<file path="src/rtl/ili9341_spi_tx_if.sv">
// Handshake between the command sequencer and the ILI9341 SPI byte transmitter.
// The sequencer drives the master side; the transmitter responds on the slave side.
interface ili9341_spi_tx_if #(
    parameter int DW = 8
);
    logic          i_send;
    logic [DW-1:0] i_data;
    logic          i_dc;
    logic          i_cs;
    logic          o_command_sent;
    logic          o_busy;

    modport master (
        output i_send, i_data, i_dc, i_cs,
        input  o_command_sent, o_busy
    );

    modport slave (
        input  i_send, i_data, i_dc, i_cs,
        output o_command_sent, o_busy
    );
endinterface

</file>
<file path="src/rtl/ili9341_spi_tx.sv">
// SPI mode-0 word transmitter for the ILI9341 panel: latches a word with its D/C and CS
// attributes, shifts it out MSB-first, then pulses command_sent for one cycle.
module ili9341_spi_tx #(
    parameter int DW      = 8,
    parameter int CLK_DIV = 2
) (
    input  logic                  clk,
    input  logic                  rst,
    ili9341_spi_tx_if.slave       host,
    output logic                  o_sclk,
    output logic                  o_mosi,
    output logic                  o_dc,
    output logic                  o_cs
);
    localparam int DIV_W = $clog2(CLK_DIV + 1);
    localparam int BIT_W = $clog2(DW);
    localparam logic [DIV_W-1:0] DIV_RELOAD = DIV_W'(CLK_DIV - 1);
    localparam logic [BIT_W-1:0] BIT_LAST   = BIT_W'(DW - 1);

    typedef enum logic [2:0] {
        IDLE,
        SETUP,
        SCLK_HI,
        SCLK_LO,
        HOLD,
        DONE
    } state_t;

    state_t            state_q, state_d;
    logic [DIV_W-1:0]  div_q, div_d;
    logic [BIT_W-1:0]  bit_q, bit_d;
    logic [DW-1:0]     shreg_q, shreg_d;
    logic              sclk_q, sclk_d;
    logic              mosi_q, mosi_d;
    logic              dc_q, dc_d;
    logic              cs_q, cs_d;
    logic              sent_q, sent_d;
    logic              busy_q, busy_d;

    always_ff @(posedge clk) begin
        if (rst) begin
            state_q <= IDLE;
            div_q   <= '0;
            bit_q   <= '0;
            shreg_q <= '0;
            sclk_q  <= 1'b0;
            mosi_q  <= 1'b0;
            dc_q    <= 1'b1;
            cs_q    <= 1'b1;
            sent_q  <= 1'b0;
            busy_q  <= 1'b0;
        end else begin
            state_q <= state_d;
            div_q   <= div_d;
            bit_q   <= bit_d;
            shreg_q <= shreg_d;
            sclk_q  <= sclk_d;
            mosi_q  <= mosi_d;
            dc_q    <= dc_d;
            cs_q    <= cs_d;
            sent_q  <= sent_d;
            busy_q  <= busy_d;
        end
    end

    always_comb begin
        state_d = state_q;
        shreg_d = shreg_q;
        bit_d   = bit_q;
        div_d   = (div_q != '0) ? div_q - 1'b1 : div_q;
        dc_d    = dc_q;
        cs_d    = cs_q;
        mosi_d  = mosi_q;

        case (state_q)
            IDLE: begin
                if (host.i_send) begin
                    shreg_d = host.i_data;
                    bit_d   = BIT_LAST;
                    dc_d    = host.i_dc;
                    cs_d    = host.i_cs;
                    state_d = SETUP;
                end
            end
            SETUP:   if (div_q == '0) state_d = SCLK_HI;
            SCLK_HI: begin
                if (div_q == '0) begin
                    if (bit_q == '0) begin
                        state_d = HOLD;
                    end else begin
                        bit_d   = bit_q - 1'b1;
                        shreg_d = {shreg_q[DW-2:0], 1'b0};
                        state_d = SCLK_LO;
                    end
                end
            end
            SCLK_LO: if (div_q == '0) state_d = SCLK_HI;
            HOLD:    if (div_q == '0) state_d = DONE;
            DONE:    state_d = IDLE;
            default: state_d = IDLE;
        endcase

        if (state_d != state_q) div_d = DIV_RELOAD;

        // Outputs are decoded from the state being entered so the pins change on the same edge.
        sclk_d = (state_d == SCLK_HI);
        sent_d = (state_d == DONE);
        busy_d = (state_d != IDLE);
        case (state_d)
            IDLE: begin
                cs_d   = 1'b1;
                mosi_d = 1'b0;
            end
            SETUP, SCLK_HI, SCLK_LO: mosi_d = shreg_d[DW-1];
            DONE:    cs_d = 1'b1;
            default: ;
        endcase
    end

    assign o_sclk              = sclk_q;
    assign o_mosi              = mosi_q;
    assign o_dc                = dc_q;
    assign o_cs                = cs_q;
    assign host.o_command_sent = sent_q;
    assign host.o_busy         = busy_q;
endmodule

</file>
<file path="src/flat_wrapper.sv">
// flat-port wrapper written by rule: the top's interface ports become plain ports
module ili9341_spi_tx_flat 
#(
    parameter int DW      = 8,
    parameter int CLK_DIV = 2
)
  (clk, rst, o_sclk, o_mosi, o_dc, o_cs, host_i_send, host_i_data, host_i_dc, host_i_cs, host_o_command_sent, host_o_busy);
  ili9341_spi_tx_if #(.DW(DW)) host_i ();
  input  logic clk;
  input  logic rst;
  output logic o_sclk;
  output logic o_mosi;
  output logic o_dc;
  output logic o_cs;
  input wire logic [$bits(host_i.i_send)-1:0] host_i_send;
  input wire logic [$bits(host_i.i_data)-1:0] host_i_data;
  input wire logic [$bits(host_i.i_dc)-1:0] host_i_dc;
  input wire logic [$bits(host_i.i_cs)-1:0] host_i_cs;
  output wire logic [$bits(host_i.o_command_sent)-1:0] host_o_command_sent;
  output wire logic [$bits(host_i.o_busy)-1:0] host_o_busy;
  assign host_i.i_send = host_i_send;
  assign host_i.i_data = host_i_data;
  assign host_i.i_dc = host_i_dc;
  assign host_i.i_cs = host_i_cs;
  assign host_o_command_sent = host_i.o_command_sent;
  assign host_o_busy = host_i.o_busy;
  ili9341_spi_tx #(.DW(DW), .CLK_DIV(CLK_DIV)) u_core (.clk(clk), .rst(rst), .host(host_i), .o_sclk(o_sclk), .o_mosi(o_mosi), .o_dc(o_dc), .o_cs(o_cs));
endmodule
</file>
<file path="config.mk">
export PLATFORM = ihp-sg13g2
export DESIGN_NAME = ili9341_spi_tx_flat
export DESIGN_NICKNAME = d
export VERILOG_FILES = /design/src/rtl/ili9341_spi_tx_if.sv /design/src/rtl/ili9341_spi_tx.sv /design/src/flat_wrapper.sv
export SDC_FILE = /design/constraint.sdc
export NUM_CORES = 1
export LEC_CHECK = 0
export BUFFER_PORTS_ARGS = -buffer_cell sg13g2_buf_2
export CORE_AREA = 20 20 83 86
export CTS_CLUSTER_SIZE = 8
export DETAILED_ROUTE_END_ITERATION = 8
export DIE_AREA = 0 0 103 106
export GPL_TIMING_DRIVEN = 1
export PLACE_DENSITY_LB_ADDON = 0.05
export SYNTH_ARGS = -nofsm -noshare
export SYNTH_HDL_FRONTEND = slang
export SYNTH_SLANG_ARGS = --single-unit
export TNS_END_PERCENT = 30
</file>
<file path="constraint.sdc">
create_clock -name clk -period 2.7 [get_ports clk]
set_input_delay 0.405 -clock clk [delete_from_list [all_inputs] [get_ports clk]]
set_output_delay 0.405 -clock clk [all_outputs]
set_load 0.01 [all_outputs]
</file>
## Yosys cells after proc, flatten, opt, wreduce, memory -nomap -nowiden

Index checks and enable logic that the tools add are counted.

| operators by class | value |
|---|---|
| muxes and demuxes | 17 |
| reductions and logical operators | 15 |
| eq/ne operators | 12 |
| add/subtract/negate cells | 2 |

Operator list:

| cell | count |
|---|---|
| $mux W3 | 8 |
| $mux W8 | 3 |
| $pmux W8 S2 | 1 |
| $eq A3 B2 Y1 const B | 4 |
| $pmux W3 S4 | 1 |
| $logic_not A3 Y1 | 3 |
| $reduce_bool A2 Y1 | 4 |
| $eq A3 B1 Y1 const B | 2 |
| $eq A3 B3 Y1 const B | 2 |
| $pmux W3 S2 | 1 |
| $reduce_or A3 Y1 | 2 |
| $ne A2 B2 Y1 const B | 2 |
| $reduce_and A4 Y1 | 1 |
| $reduce_or A2 Y1 | 2 |
| $ne A3 B3 Y1 | 1 |
| $reduce_bool A3 Y1 | 1 |
| $sub A3 B1 Y3 const B | 1 |
| $logic_not A2 Y1 | 1 |
| $mux W1 | 2 |
| $ne A2 B1 Y1 const B | 1 |
| $pmux W1 S2 | 1 |
| $reduce_and A2 Y1 | 1 |
| $sub A2 B1 Y2 const B | 1 |

| word-level totals | value |
|---|---|
| input bits | 13 |
| flip-flop bits (word level) | 22 |

## Depth between registers and ports, before layout

Gate-level depths: netlist of run 1.

| logic depth | value |
|---|---|
| word-level depth | 7 |
| gate-level depth with buffers | 6 |
| depth with buffers taken out | 5 |

## Worst setup path before layout of run 1

OpenSTA, ideal clock, no wires.

| timing path | value |
|---|---|
| path type | input to register |
| from | input port host_i_send |
| to | register u_core.dc_q (netlist: u_core.o_dc) |
| data required time | 2,581 ps |
| slack | 1,561 ps |
| setup time | 119 ps |
| stages on the path | 5 |
| arrival time | 1,020 ps |
| cell sequence | nor2b_1 -> and2_1 -> buf_2 -> mux2_1 -> or2_1 |

| between the ends | value |
|---|---|
| word-level cells in the longest chain between the ends | 1 |

Ends and longest elaborated chain:

| item | line | RTL |
|---|---|---|
| from (decl) | flat_wrapper.sv:15 | `input wire logic [$bits(host_i.i_send)-1:0] host_i_send;` |
| $reduce_and A2 Y1 (no source line) | n/a |  |
| to (signal assigned) | ili9341_spi_tx.sv:48 | `dc_q <= 1'b1;` |
| to (signal assigned) | ili9341_spi_tx.sv:59 | `dc_q <= dc_d;` |
| to (decl) | ili9341_spi_tx.sv:35 | `logic dc_q, dc_d;` |

No other way between the ends.
A chain may end at the register's enable or synchronous reset.

## Worst setup path after layout of run 1

| timing path | value |
|---|---|
| from | register u_core.state_q[1] |
| to | register u_core.bit_q[0] |

| between the ends | value |
|---|---|
| word-level cells in the longest chain between the ends | 3 |
| elaborated cells between the ends (all ways) | 8 |
| those cells by class | 4 x eq/ne; 1 x mux; 3 x reduce/logical |

Ends and longest elaborated chain:

| item | line | RTL |
|---|---|---|
| from (decl) | ili9341_spi_tx.sv:29 | `state_t state_q, state_d;` |
| from (signal assigned) | ili9341_spi_tx.sv:53 | `state_q <= state_d;` |
| $eq A3 B2 Y1 / $logic_not A3 Y1 (equally long branches) | ili9341_spi_tx.sv:75 | `case (state_q)` |
| $ne A2 B1 Y1 (no source line) (tied with other cells) | n/a |  |
| $reduce_and A4 Y1 (no source line) | n/a |  |
| to (signal assigned) | ili9341_spi_tx.sv:55 | `bit_q <= bit_d;` |
| to (decl) | ili9341_spi_tx.sv:31 | `logic [BIT_W-1:0] bit_q, bit_d;` |

Several ways; a longest one is shown, not always the timed one.

==> metrics.csv, run 1 <==
stage;metric;value;unit
grt;grt_pass1_wl;5450;µm
floorplan;die_y;106;µm
layout;nNetsFinal;179;
setup_path;rr_startpoint;u_core.state_q[1];
synthesis;synthCells;119;
pwr;ir_worst_vdd;2200;µV
synthesis;synth_top_area_share;53.5;%
setup_path;worst-r2r-cell-count;7;
setup_path;crit_slowest_cell;dfrbpq_1;
timing;drv_fanout;0;
synthesis;ys_seq_elements;22;
floorplan;die_area;0.0109;mm²
placed_design;post-place-ws;1270;ps
cts;cts_resized;0;
floorplan;core.rowCount;16;
floorplan;start_util;53.4;%
detailed_routing;viasPerCell;5.54;
cts;cts_sinks;22;
grt;overflow;0;
setup_path;rr_endpoint;u_core.bit_q[0];
setup_path;reg2reg_slack;1390;ps
flow_run;cap_violations;0;
synthesis;seq_area_frac_synth;53.5;%
cts;ctsHoldBuffers;0;
worst_hold_path;whs_endpoint;u_core.o_mosi;
setup_path;cpPeakStageDelay;250;ps
pwr;power_leakage;95.9;nW
placed_design;place_congestion;0.489;
synthesis;yosys_warnings;1;
cts;cts_setup_buffers;0;
setup_path;path_cells;buf_1, nor2_2, and2_1, buf_1, nor2_2, mux2_1, nor2_2;
grt;grt_max_degree;9;
timing;finClkSkew;7.89;ps
timing;final_max_slew_viol_count;0;
synthesis;netlist.top_cell.by_area;dfrbpq_1;
detailed_routing;routed_wirelength;3350;µm
detailed_routing;wire_per_inst;20.2;µm
floorplan;pin_count;19;
setup_path;critPathTopFamily;simple AND/OR/NAND/NOR gates;
pwr;p_per_area;298;mW/mm²
layout;diodes;0;
timing;worst_pin_slew;222;ps
cts;insertion_delay;200;ps
timing;hold_viol;0;
setup_path;path_max_fanout;8;
layout;drive_gt1_share;17.5;%
setup_path;startpoint;u_core.state_q[1];
grt;grt_pass1_vias;910;
timing;post-route-min-period;1310;ps
cts;clkTransAtPathRegs;60;ps
cts;cts_tree;done;
detailed_routing;drtPass1Iterations;4;
worst_hold_path;min_path_type;flip-flop to flip-flop;
floorplan;die-width;103;µm
setup_path;criticalPathCategory;flip-flop to flip-flop;
floorplan;tapCellCount;0;
detailed_routing;drc;0;
timing;period_share;48.6;%
worst_hold_path;hp-start;u_core.o_mosi;
timing;relSlewSlack;91.1;%
layout;multi_input_area;856;µm²
layout;regArea;0.00108;mm²
placed_design;dpl.hpwl;2640;µm
detailed_routing;vias;920;
setup_path;crit_buf_inv;2;
cts;cts_buffer_depth;2;
timing;rsz0062_at_grt;no;
outcome;status;complete, no violations;
detailed_routing;dr.first_iter.drc_count;59;
timing;setup_violations;0;
timing;timing.final.ws_setup;1390;ps
layout;layout_common_cells;23 x buf_2, 22 x dfrbpq_1, 22 x tiehi, 13 x nand2_1, 13 x a21oi_1;
synthesis;synth.distinct_cells;25;
setup_path;cpMostUsedCell;nor2_2;
setup_path;required;2780;ps
grt;grtUsageTotal;4.78;%
timing;fin_tns_setup;0;ps
layout;area_growth;17.9;%
cts;cts-root-buf;buf_2;
synthesis;netlist_top_cells_area;dfrbpq_1 54%, a21oi_1 5.9%, nand2_1 4.7%;
floorplan;core-area;0.00377;mm²
detailed_routing;antenna_left;0;
cts;htree_levels;2;
synthesis;synth.avg_cell_area;16.9;µm²
placed_design;io_buffers;18;
setup_path;end_kind;flip-flop;
timing;max_freq;0.762;GHz
setup_path;start_kind;flip-flop;
setup_path;worstPathArrival;1400;ps
synthesis;syn_area;0.00201;mm²
worst_hold_path;whs_path_depth;2;
grt;grt_antenna_before_repair;0;
layout;fill_cells;207;
cts;cts_buffers;5;
layout;layout.cells.most_common;buf_2;
## cells in the mapped netlist
library cell,number
a21oi_1,13
nand3_1,7
buf_8,1
mux2_1,4
a22oi_1,8
and2_1,2
buf_1,4
nor3_2,1
dfrbpq_1,22
nor3_1,4
or2_1,3
nand4_1,1
o21ai_1,5
or3_1,1
and4_1,2
tiehi,1
nor2_1,6
nor4_1,3
and3_1,1
nand2b_1,2
buf_2,1
inv_1,2
nor2_2,5
nand2_1,13
nor2b_1,7
## worst max path at each step
stage                                   end  depth (start not counted)
final                       u_core.bit_q[0]                          7
after floorplan                 u_core.o_dc                          5
after global placement      u_core.bit_q[0]                          7
after CTS                 u_core.shreg_q[6]                          7
after detailed placement    u_core.bit_q[0]                          7
after global routing      u_core.shreg_q[6]                          7
## power by group
part	internal [mW]	switching, mW
clock network	0.0392	0.0671
registers	0.475	0.0166
logic	0.0486	0.0600
total	0.563	0.144
## tightest hold or removal path, delay by kind of cell (launching register included)
family,cells,cell delay [ps]
compound gates,1,50
simple gates,1,30
flops,1,190
## registers in the layout, indices dropped and copies added, names as in the netlist
name and count:
u_core.o_cs 1, u_core.state_q 3, u_core.host.o_busy 1, u_core.div_q 2
u_core.shreg_q 8, u_core.bit_q 3, u_core.o_dc 1, u_core.o_mosi 1
u_core.o_sclk 1, u_core.host.o_command_sent 1
## stage by stage
| step | cells | instance area, µm² | power, mW | util, % | hold slack (ps) |
|---|---|---|---|---|---|
| after floorplan | 140 | 2170 | 0.577 | - | 278 |
| after global placement | 159 | 2320 | 0.604 | 61.4 | 280 |
| after detailed placement | 159 | 2320 | 0.607 | 61.4 | 287 |
| after CTS | 166 | 2380 | 0.711 | 62.9 | 306 |
| after global routing | 166 | 2380 | 0.736 | 62.9 | 322 |
| final | 166 | 2380 | 0.707 | 62.9 | 304 |
## cell families after synthesis
| group | Yosys count | share of synthesized area (%) |
|---|---|---|
| AO/OA/AOI/OAI | 26 | 12.4 |
| buffers and inverters | 8 | 3.60 |
| flip-flops | 22 | 53.5 |
| multiplexers | 4 | 3.60 |
| other | 1 | 0.360 |
| AND/OR/NAND/NOR | 58 | 26.5 |
## metal layers
layer | wire (µm) | track usage, % | vias to the layer above
Metal5 | 0 | 0 | -
Metal2 | 1830 | 13.8 | 389
Metal1 | - | - | 506
Metal4 | 149 | 0 | 0
Metal3 | 1370 | 6.45 | 25
## area by class of cell
| cell class | count | area share (%) |
|---|---|---|
| multi-input combinational | 88 | 36.1 |
| clock inverter | 2 | 0.458 |
| sequential | 22 | 45.4 |
| tie | 22 | 6.72 |
| clock buffer | 5 | 1.91 |
| inverter | 2 | 0.458 |
| timing repair buffer | 25 | 9.01 |
Note: power is estimated with default switching activity, not from simulation.
==> run 2, diff against run 1 <==
==> constraint.sdc (replaced) <==
create_clock -name clk -period 1.24 [get_ports clk]
set_input_delay 0.186 -clock clk [delete_from_list [all_inputs] [get_ports clk]]
set_output_delay 0.186 -clock clk [all_outputs]
set_load 0.01 [all_outputs]
==> run 2 against run 1 <==
  * Sequential power increased by 120%
  * Hold slack worse by 150 ps
  * First-iteration DRC count increased by 41%
  * Wire length rose by 0.99%
  * Register-to-register slack worse by 1200 ps
  * Design area is 0.38% higher
  * Utilization grew 0.24 points
  * Sequential cell count unchanged
  * Critical path depth decreased by 3
  * Critical endpoint is now u_core.o_mosi
  * Highest routed layer unchanged
==> metrics.csv, run 2 (synthesis gave the netlist of run 1 again) <==
stage;metric;value;unit;change
floorplan;die_area;0.0109;mm²;unchanged
floorplan;start_util;53.4;%;unchanged
detailed_routing;route.metal4.wl;50;µm;-66%
layout;layout.cells.most_common;buf_2;;
cts;cts_sinks;22;;unchanged
timing;period_share;88.0;%;+39 points
layout;largest_reg_flops;8;;unchanged
floorplan;die_y;106;µm;unchanged
timing;max_freq;0.916;GHz;+20%
floorplan;die-width;103;µm;unchanged
grt;metal3_usage;6.95;%;+0.49 points
layout;area_growth;18.4;%;
detailed_routing;drc;0;;unchanged
pwr;power_leakage;95.7;nW;-0.22%
grt;grt_pass1_wl;5360;µm;-1.6%
cts;cts_tree;done;;
worst_hold_path;min_path_type;primary input to flip-flop;;
cts;ctsHoldBuffers;0;;unchanged
detailed_routing;routed_wirelength;3380;µm;+0.99%
floorplan;core.rowCount;16;;unchanged
grt;grt_use_metal2;12.0;%;-1.8 points
timing;finClkSkew;1.90;ps;-5.99 ps
detailed_routing;drtPass1Iterations;4;;unchanged
timing;drv_fanout;0;;unchanged
layout;diodes;0;;unchanged
grt;grt_use_metal4;0;%;unchanged
detailed_routing;wire_per_inst;20.2;µm;+0.38%
layout;layout_common_cells;24 x buf_2, 22 x dfrbpq_1, 22 x tiehi, 13 x nand2_1, 13 x a21oi_1;;
placed_design;place_congestion;0.489;;about the same
grt;busiest_layer;Metal2;;
pwr;ir_worst_vdd;5850;µV;+170%
setup_path;start_kind;flip-flop;;
setup_path;worstPathArrival;1160;ps;-240 ps
cts;insertion_delay;190;ps;about the same
detailed_routing;dr.first_iter.drc_count;83;;+41%
detailed_routing;wl_metal2;1940;µm;+6.0%
grt;grt_pass1_vias;906;;-0.44%
setup_path;required;1310;ps;-1470 ps
timing;timing.final.ws_setup;149;ps;-1240 ps
cts;cts-root-buf;buf_2;;
cts;clkTransAtPathRegs;60;ps;about the same
detailed_routing;vias;908;;-1.3%
floorplan;tapCellCount;0;;unchanged
cts;cts_resized;0;;unchanged
timing;relSlewSlack;90.3;%;-0.88 points
setup_path;reg2reg_slack;150;ps;-1240 ps
timing;worst_pin_slew;244;ps;+22.2 ps
timing;setup_violations;0;;unchanged
timing;rsz0062_at_grt;no;;
floorplan;core-area;0.00377;mm²;unchanged
cts;htree_levels;2;;unchanged
detailed_routing;antenna_left;0;;unchanged
setup_path;path_max_fanout;6;;-2
setup_path;end_kind;flip-flop;;
grt;grtUsageTotal;4.54;%;-0.24 points
placed_design;io_buffers;18;;unchanged
outcome;status;complete, no violations;;
placed_design;dpl.hpwl;2670;µm;+1.1%
pwr;p_per_area;647;mW/mm²;+120%
timing;fin_tns_setup;0;ps;unchanged
layout;nNetsFinal;180;;+0.56%
cts;cts_setup_buffers;0;;unchanged
placed_design;placed_cells;160;;+0.63%
cts;cts_buffers;5;;unchanged
layout;regMostFlops;u_core.shreg_q;;
layout;largest_registers;u_core.shreg_q x8, u_core.bit_q x3, u_core.state_q x3;;
timing;hold_viol;0;;unchanged
layout;post_layout_nonfiller_instances;167;;+0.60%
cts;cts_buffer_depth;2;;unchanged
grt;grt_max_degree;9;;unchanged
floorplan;pin_count;19;;unchanged
flow_run;cap_violations;0;;unchanged
timing;post-route-min-period;1090;ps;-221 ps
setup_path;criticalPathCategory;flip-flop to flip-flop;;
detailed_routing;viasPerCell;5.44;;-1.9%
placed_design;post-place-ws;119;ps;-1150 ps
layout;fin_util;63.2;%;+0.24 points
layout;drive_gt1_share;18.0;%;+0.49 points
grt;grt_antenna_before_repair;0;;unchanged
timing;final_max_slew_viol_count;0;;unchanged
detailed_routing;metal3_length;1390;µm;+1.7%
grt;overflow;0;;unchanged
-- run 2: layout make-up --
type                    instances  area, µm²
flip-flops and latches         22       1080
multi-input cells              88        856
repair buffers                 26        223
clock buffers                   5       45.4
clock inverters                 2       10.9
fillers                       203       1390
inverters                       2       10.9
tie cells                      22        160
-- run 2: stage by stage --
| step | hold slack [ps] | total power [mW] | area (µm²) |
|---|---|---|---|
| CTS | 152 | 1.55 | 2380 |
| global route | 148 | 1.60 | 2380 |
| detailed placement | 292 | 1.33 | 2330 |
| global placement | 281 | 1.32 | 2330 |
| finish | 154 | 1.54 | 2380 |
| floorplan | 278 | 1.26 | 2170 |
-- run 2: path summary, 6_finish.rpt --
kind              cells past startpoint            start         endpoint
hold / removal                        2              rst  u_core.div_q[0]
setup / recovery                      4  u_core.bit_q[0]    u_core.o_mosi
setup reg to reg                      4  u_core.bit_q[0]    u_core.o_mosi
hold reg to reg                       2    u_core.o_mosi    u_core.o_mosi
-- run 2: per-layer routing --
metal   vias up  share of wire, %
Metal5        -                 0
Metal4        0               1.5
Metal3        9                41
Metal2      392                57
Metal1      507                 -
-- run 2: power by group --
group	switching, mW	internal (mW)
clock	0.145	0.0854
combinational	0.132	0.108
sequential	0.0363	1.03
total	0.314	1.23
-- run 2: worst max-delay path: stages (launching register included) --
cell	delay (ps)
dfrbpq_1	240
nor3_1	230
nor4_1	120
nor4_1	260
o21ai_1	120
==> run 3, diff against run 2 <==
--- a/config.mk
+++ b/config.mk
@@ -10,7 +10,7 @@
 export CTS_CLUSTER_SIZE = 8
 export DETAILED_ROUTE_END_ITERATION = 8
 export DIE_AREA = 0 0 103 106
-export GPL_TIMING_DRIVEN = 1
+export GPL_TIMING_DRIVEN = 0
 export PLACE_DENSITY_LB_ADDON = 0.05
 export SYNTH_ARGS = -nofsm -noshare
 export SYNTH_HDL_FRONTEND = slang
==> run 3 against run 2 <==
  * Power is 1.1% higher
  * Via count grew 0.77%
  * Critical path depth rose by 4
  * Sequential power hardly changed
  * Count of clock-buffer cells in the layout is the same
==> metrics.csv, run 3 (synthesis gave the netlist of run 1 again) <==
stage;metric;value;unit;change
timing;period_share;94.2;%;+6.2 points
cts;htree_levels;2;;unchanged
grt;overflow;0;;unchanged
cts;clkTransAtPathRegs;60;ps;about the same
layout;area_growth;23.2;%;
grt;grtUsageTotal;4.55;%;+0.0096 points
layout;layout_common_cells;24 x buf_2, 22 x tiehi, 20 x dfrbpq_1, 13 x nand2_1, 13 x a21oi_1;;
placed_design;io_buffers;17;;-1
floorplan;die-width;103;µm;unchanged
detailed_routing;routed_wirelength;3350;µm;-0.95%
pwr;power_leakage;90.7;nW;-5.1%
layout;largest_reg_flops;8;;unchanged
grt;grt_antenna_before_repair;0;;unchanged
cts;cts_buffer_depth;2;;unchanged
pwr;p_per_area;628;mW/mm²;-2.9%
worst_hold_path;whs_path_depth;2;;unchanged
placed_design;dpl.hpwl;2660;µm;-0.34%
setup_path;crit_slowest_cell;dfrbpq_2;;
timing;post-route-min-period;1170;ps;+77.2 ps
layout;regArea;0.00108;mm²;+0.34%
placed_design;post-place-ws;-98.4;ps;-218 ps
setup_path;cpPeakStageDelay;220;ps;-40 ps
worst_hold_path;hp-start;rst;;
pwr;ir_worst_vdd;5800;µV;-0.88%
setup_path;path_cells;nor2_2, buf_4, and4_1, buf_8, buf_4, nor2_2, mux2_1, nor2_2;;
timing;relSlewSlack;89.5;%;-0.79 points
detailed_routing;route.metal4.wl;48;µm;-4.0%
timing;setup_violations;0;;unchanged
setup_path;worstPathArrival;1250;ps;+90 ps
setup_path;reg2reg_slack;70;ps;-80 ps
cts;cts_buffers;5;;unchanged
detailed_routing;vias;915;;+0.77%
grt;grt_pass1_vias;907;;+0.11%
floorplan;pin_count;19;;unchanged
layout;drive_gt1_share;20.7;%;+2.7 points
setup_path;start_kind;flip-flop;;
setup_path;cpMostUsedCell;nor2_2;;
cts;ctsHoldBuffers;0;;unchanged
layout;largest_registers;u_core.shreg_q x8, u_core.bit_q x3, u_core.state_q x3;;
setup_path;path_max_fanout;8;;+2
detailed_routing;metal3_length;1390;µm;+0.29%
detailed_routing;wl_metal2;1900;µm;-1.8%
floorplan;die_area;0.0109;mm²;unchanged
floorplan;tapCellCount;0;;unchanged
setup_path;rr_startpoint;u_core.div_q[0];;
layout;post_layout_nonfiller_instances;174;;+4.2%
setup_path;criticalPathCategory;flip-flop to flip-flop;;
layout;multi_input_area;867;µm²;+1.3%
worst_hold_path;min_path_type;primary input to flip-flop;;
timing;rsz0062_at_grt;yes;;
timing;worst_pin_slew;264;ps;+19.8 ps
placed_design;placed_cells;164;;+2.5%
worst_hold_path;whs_endpoint;u_core.shreg_q[6];;
layout;diodes;0;;unchanged
setup_path;end_kind;flip-flop;;
placed_design;place_congestion;0.488;;-0.31%
timing;timing.final.ws_setup;71.4;ps;-77.2 ps
cts;cts-root-buf;buf_2;;
setup_path;crit_buf_inv;3;;+3
detailed_routing;antenna_left;0;;unchanged
cts;cts_tree;done;;
floorplan;core-area;0.00377;mm²;unchanged
setup_path;rr_endpoint;u_core.bit_q[0];;
grt;grt_max_degree;9;;unchanged
timing;final_max_slew_viol_count;0;;unchanged
floorplan;start_util;53.4;%;unchanged
timing;finClkSkew;4.13;ps;+2.23 ps
timing;hold_viol;0;;unchanged
cts;cts_sinks;22;;unchanged
detailed_routing;viasPerCell;5.26;;-3.3%
layout;layout.cells.most_common;buf_2;;
detailed_routing;dr.first_iter.drc_count;43;;-48%
flow_run;cap_violations;0;;unchanged
layout;nNetsFinal;187;;+3.9%
outcome;status;complete, no violations;;
timing;drv_fanout;0;;unchanged
floorplan;die_y;106;µm;unchanged
setup_path;critPathTopFamily;simple AND/OR/NAND/NOR gates;;
setup_path;required;1320;ps;about the same
timing;fin_tns_setup;0;ps;unchanged
floorplan;core.rowCount;16;;unchanged
grt;grt_pass1_wl;5280;µm;-1.6%
timing;max_freq;0.856;GHz;-6.6%
layout;regMostFlops;u_core.shreg_q;;
detailed_routing;wire_per_inst;19.2;µm;-4.9%
detailed_routing;drtPass1Iterations;4;;unchanged
cts;insertion_delay;190;ps;about the same
layout;fill_cells;200;;-1.5%
setup_path;worst-r2r-cell-count;8;;+4
detailed_routing;drc;0;;unchanged
run 3: changes by cell type in the layout (fill, tap and decap cells not counted):
cell and change:
buf_1 +4, buf_4 +2, buf_8 +1, dfrbpq_1 -2, dfrbpq_2 +2, nor4_1 -1
nor4_2 +1
run 3: per-layer routing:
layer / share of wire [%] / track usage [%] / vias to the layer above
Metal5: 0 / 0 / -
Metal4: 1.4 / 0 / 0
Metal3: 42 / 6.95 / 13
Metal2: 57 / 12.0 / 379
Metal1: - / - / 523
run 3: area by class of cell:
cell class / instances / share of cell area, %
inverters: 2 / 0.439
multi-input cells: 88 / 35.0
tie cells: 22 / 6.44
clock buffers: 5 / 1.83
repair buffers: 27 / 9.80
flip-flops and latches: 22 / 43.6
clock inverters: 2 / 0.439
plain buffers: 6 / 2.49
run 3: per-stage QoR:
step                      cell area (µm²)  utilization [%]  hold WS [ps]  power [mW]
after CTS                            2430             64.4           119        1.55
after detailed placement             2370             62.8           284        1.34
after global routing                 2480             65.7           109        1.62
final                                2480             65.7           128        1.56
after floorplan                      2170                -           278        1.26
after global placement               2320             61.5           280        1.32
run 3: timing repair:
item	CTS	global route
setup buffers	0	3
endpoints found under the hold margin	0	0
gates resized for setup	2	6
pin swaps	0	1
setup endpoints to repair	9	10
run 3: how the worst max path moves through the flow:
stage / start / endpoint / slack, ps / cells after the start
after floorplan: u_core.div_q[0] / u_core.bit_q[0] / 290 / 6
after global placement: host_i_send / u_core.o_dc / 130 / 6
after detailed placement: u_core.div_q[0] / u_core.bit_q[0] / -100 / 8
after CTS: u_core.div_q[0] / u_core.bit_q[0] / 10 / 8
after global routing: u_core.div_q[0] / u_core.bit_q[0] / 5 / 8
final: u_core.div_q[0] / u_core.bit_q[0] / 70 / 8
run 3: power breakdown:
| part | total [mW] | internal [mW] | switching, mW |
|---|---|---|---|
| combinational | 0.265 | 0.123 | 0.142 |
| clock | 0.222 | 0.0851 | 0.137 |
| sequential | 1.07 | 1.04 | 0.0346 |
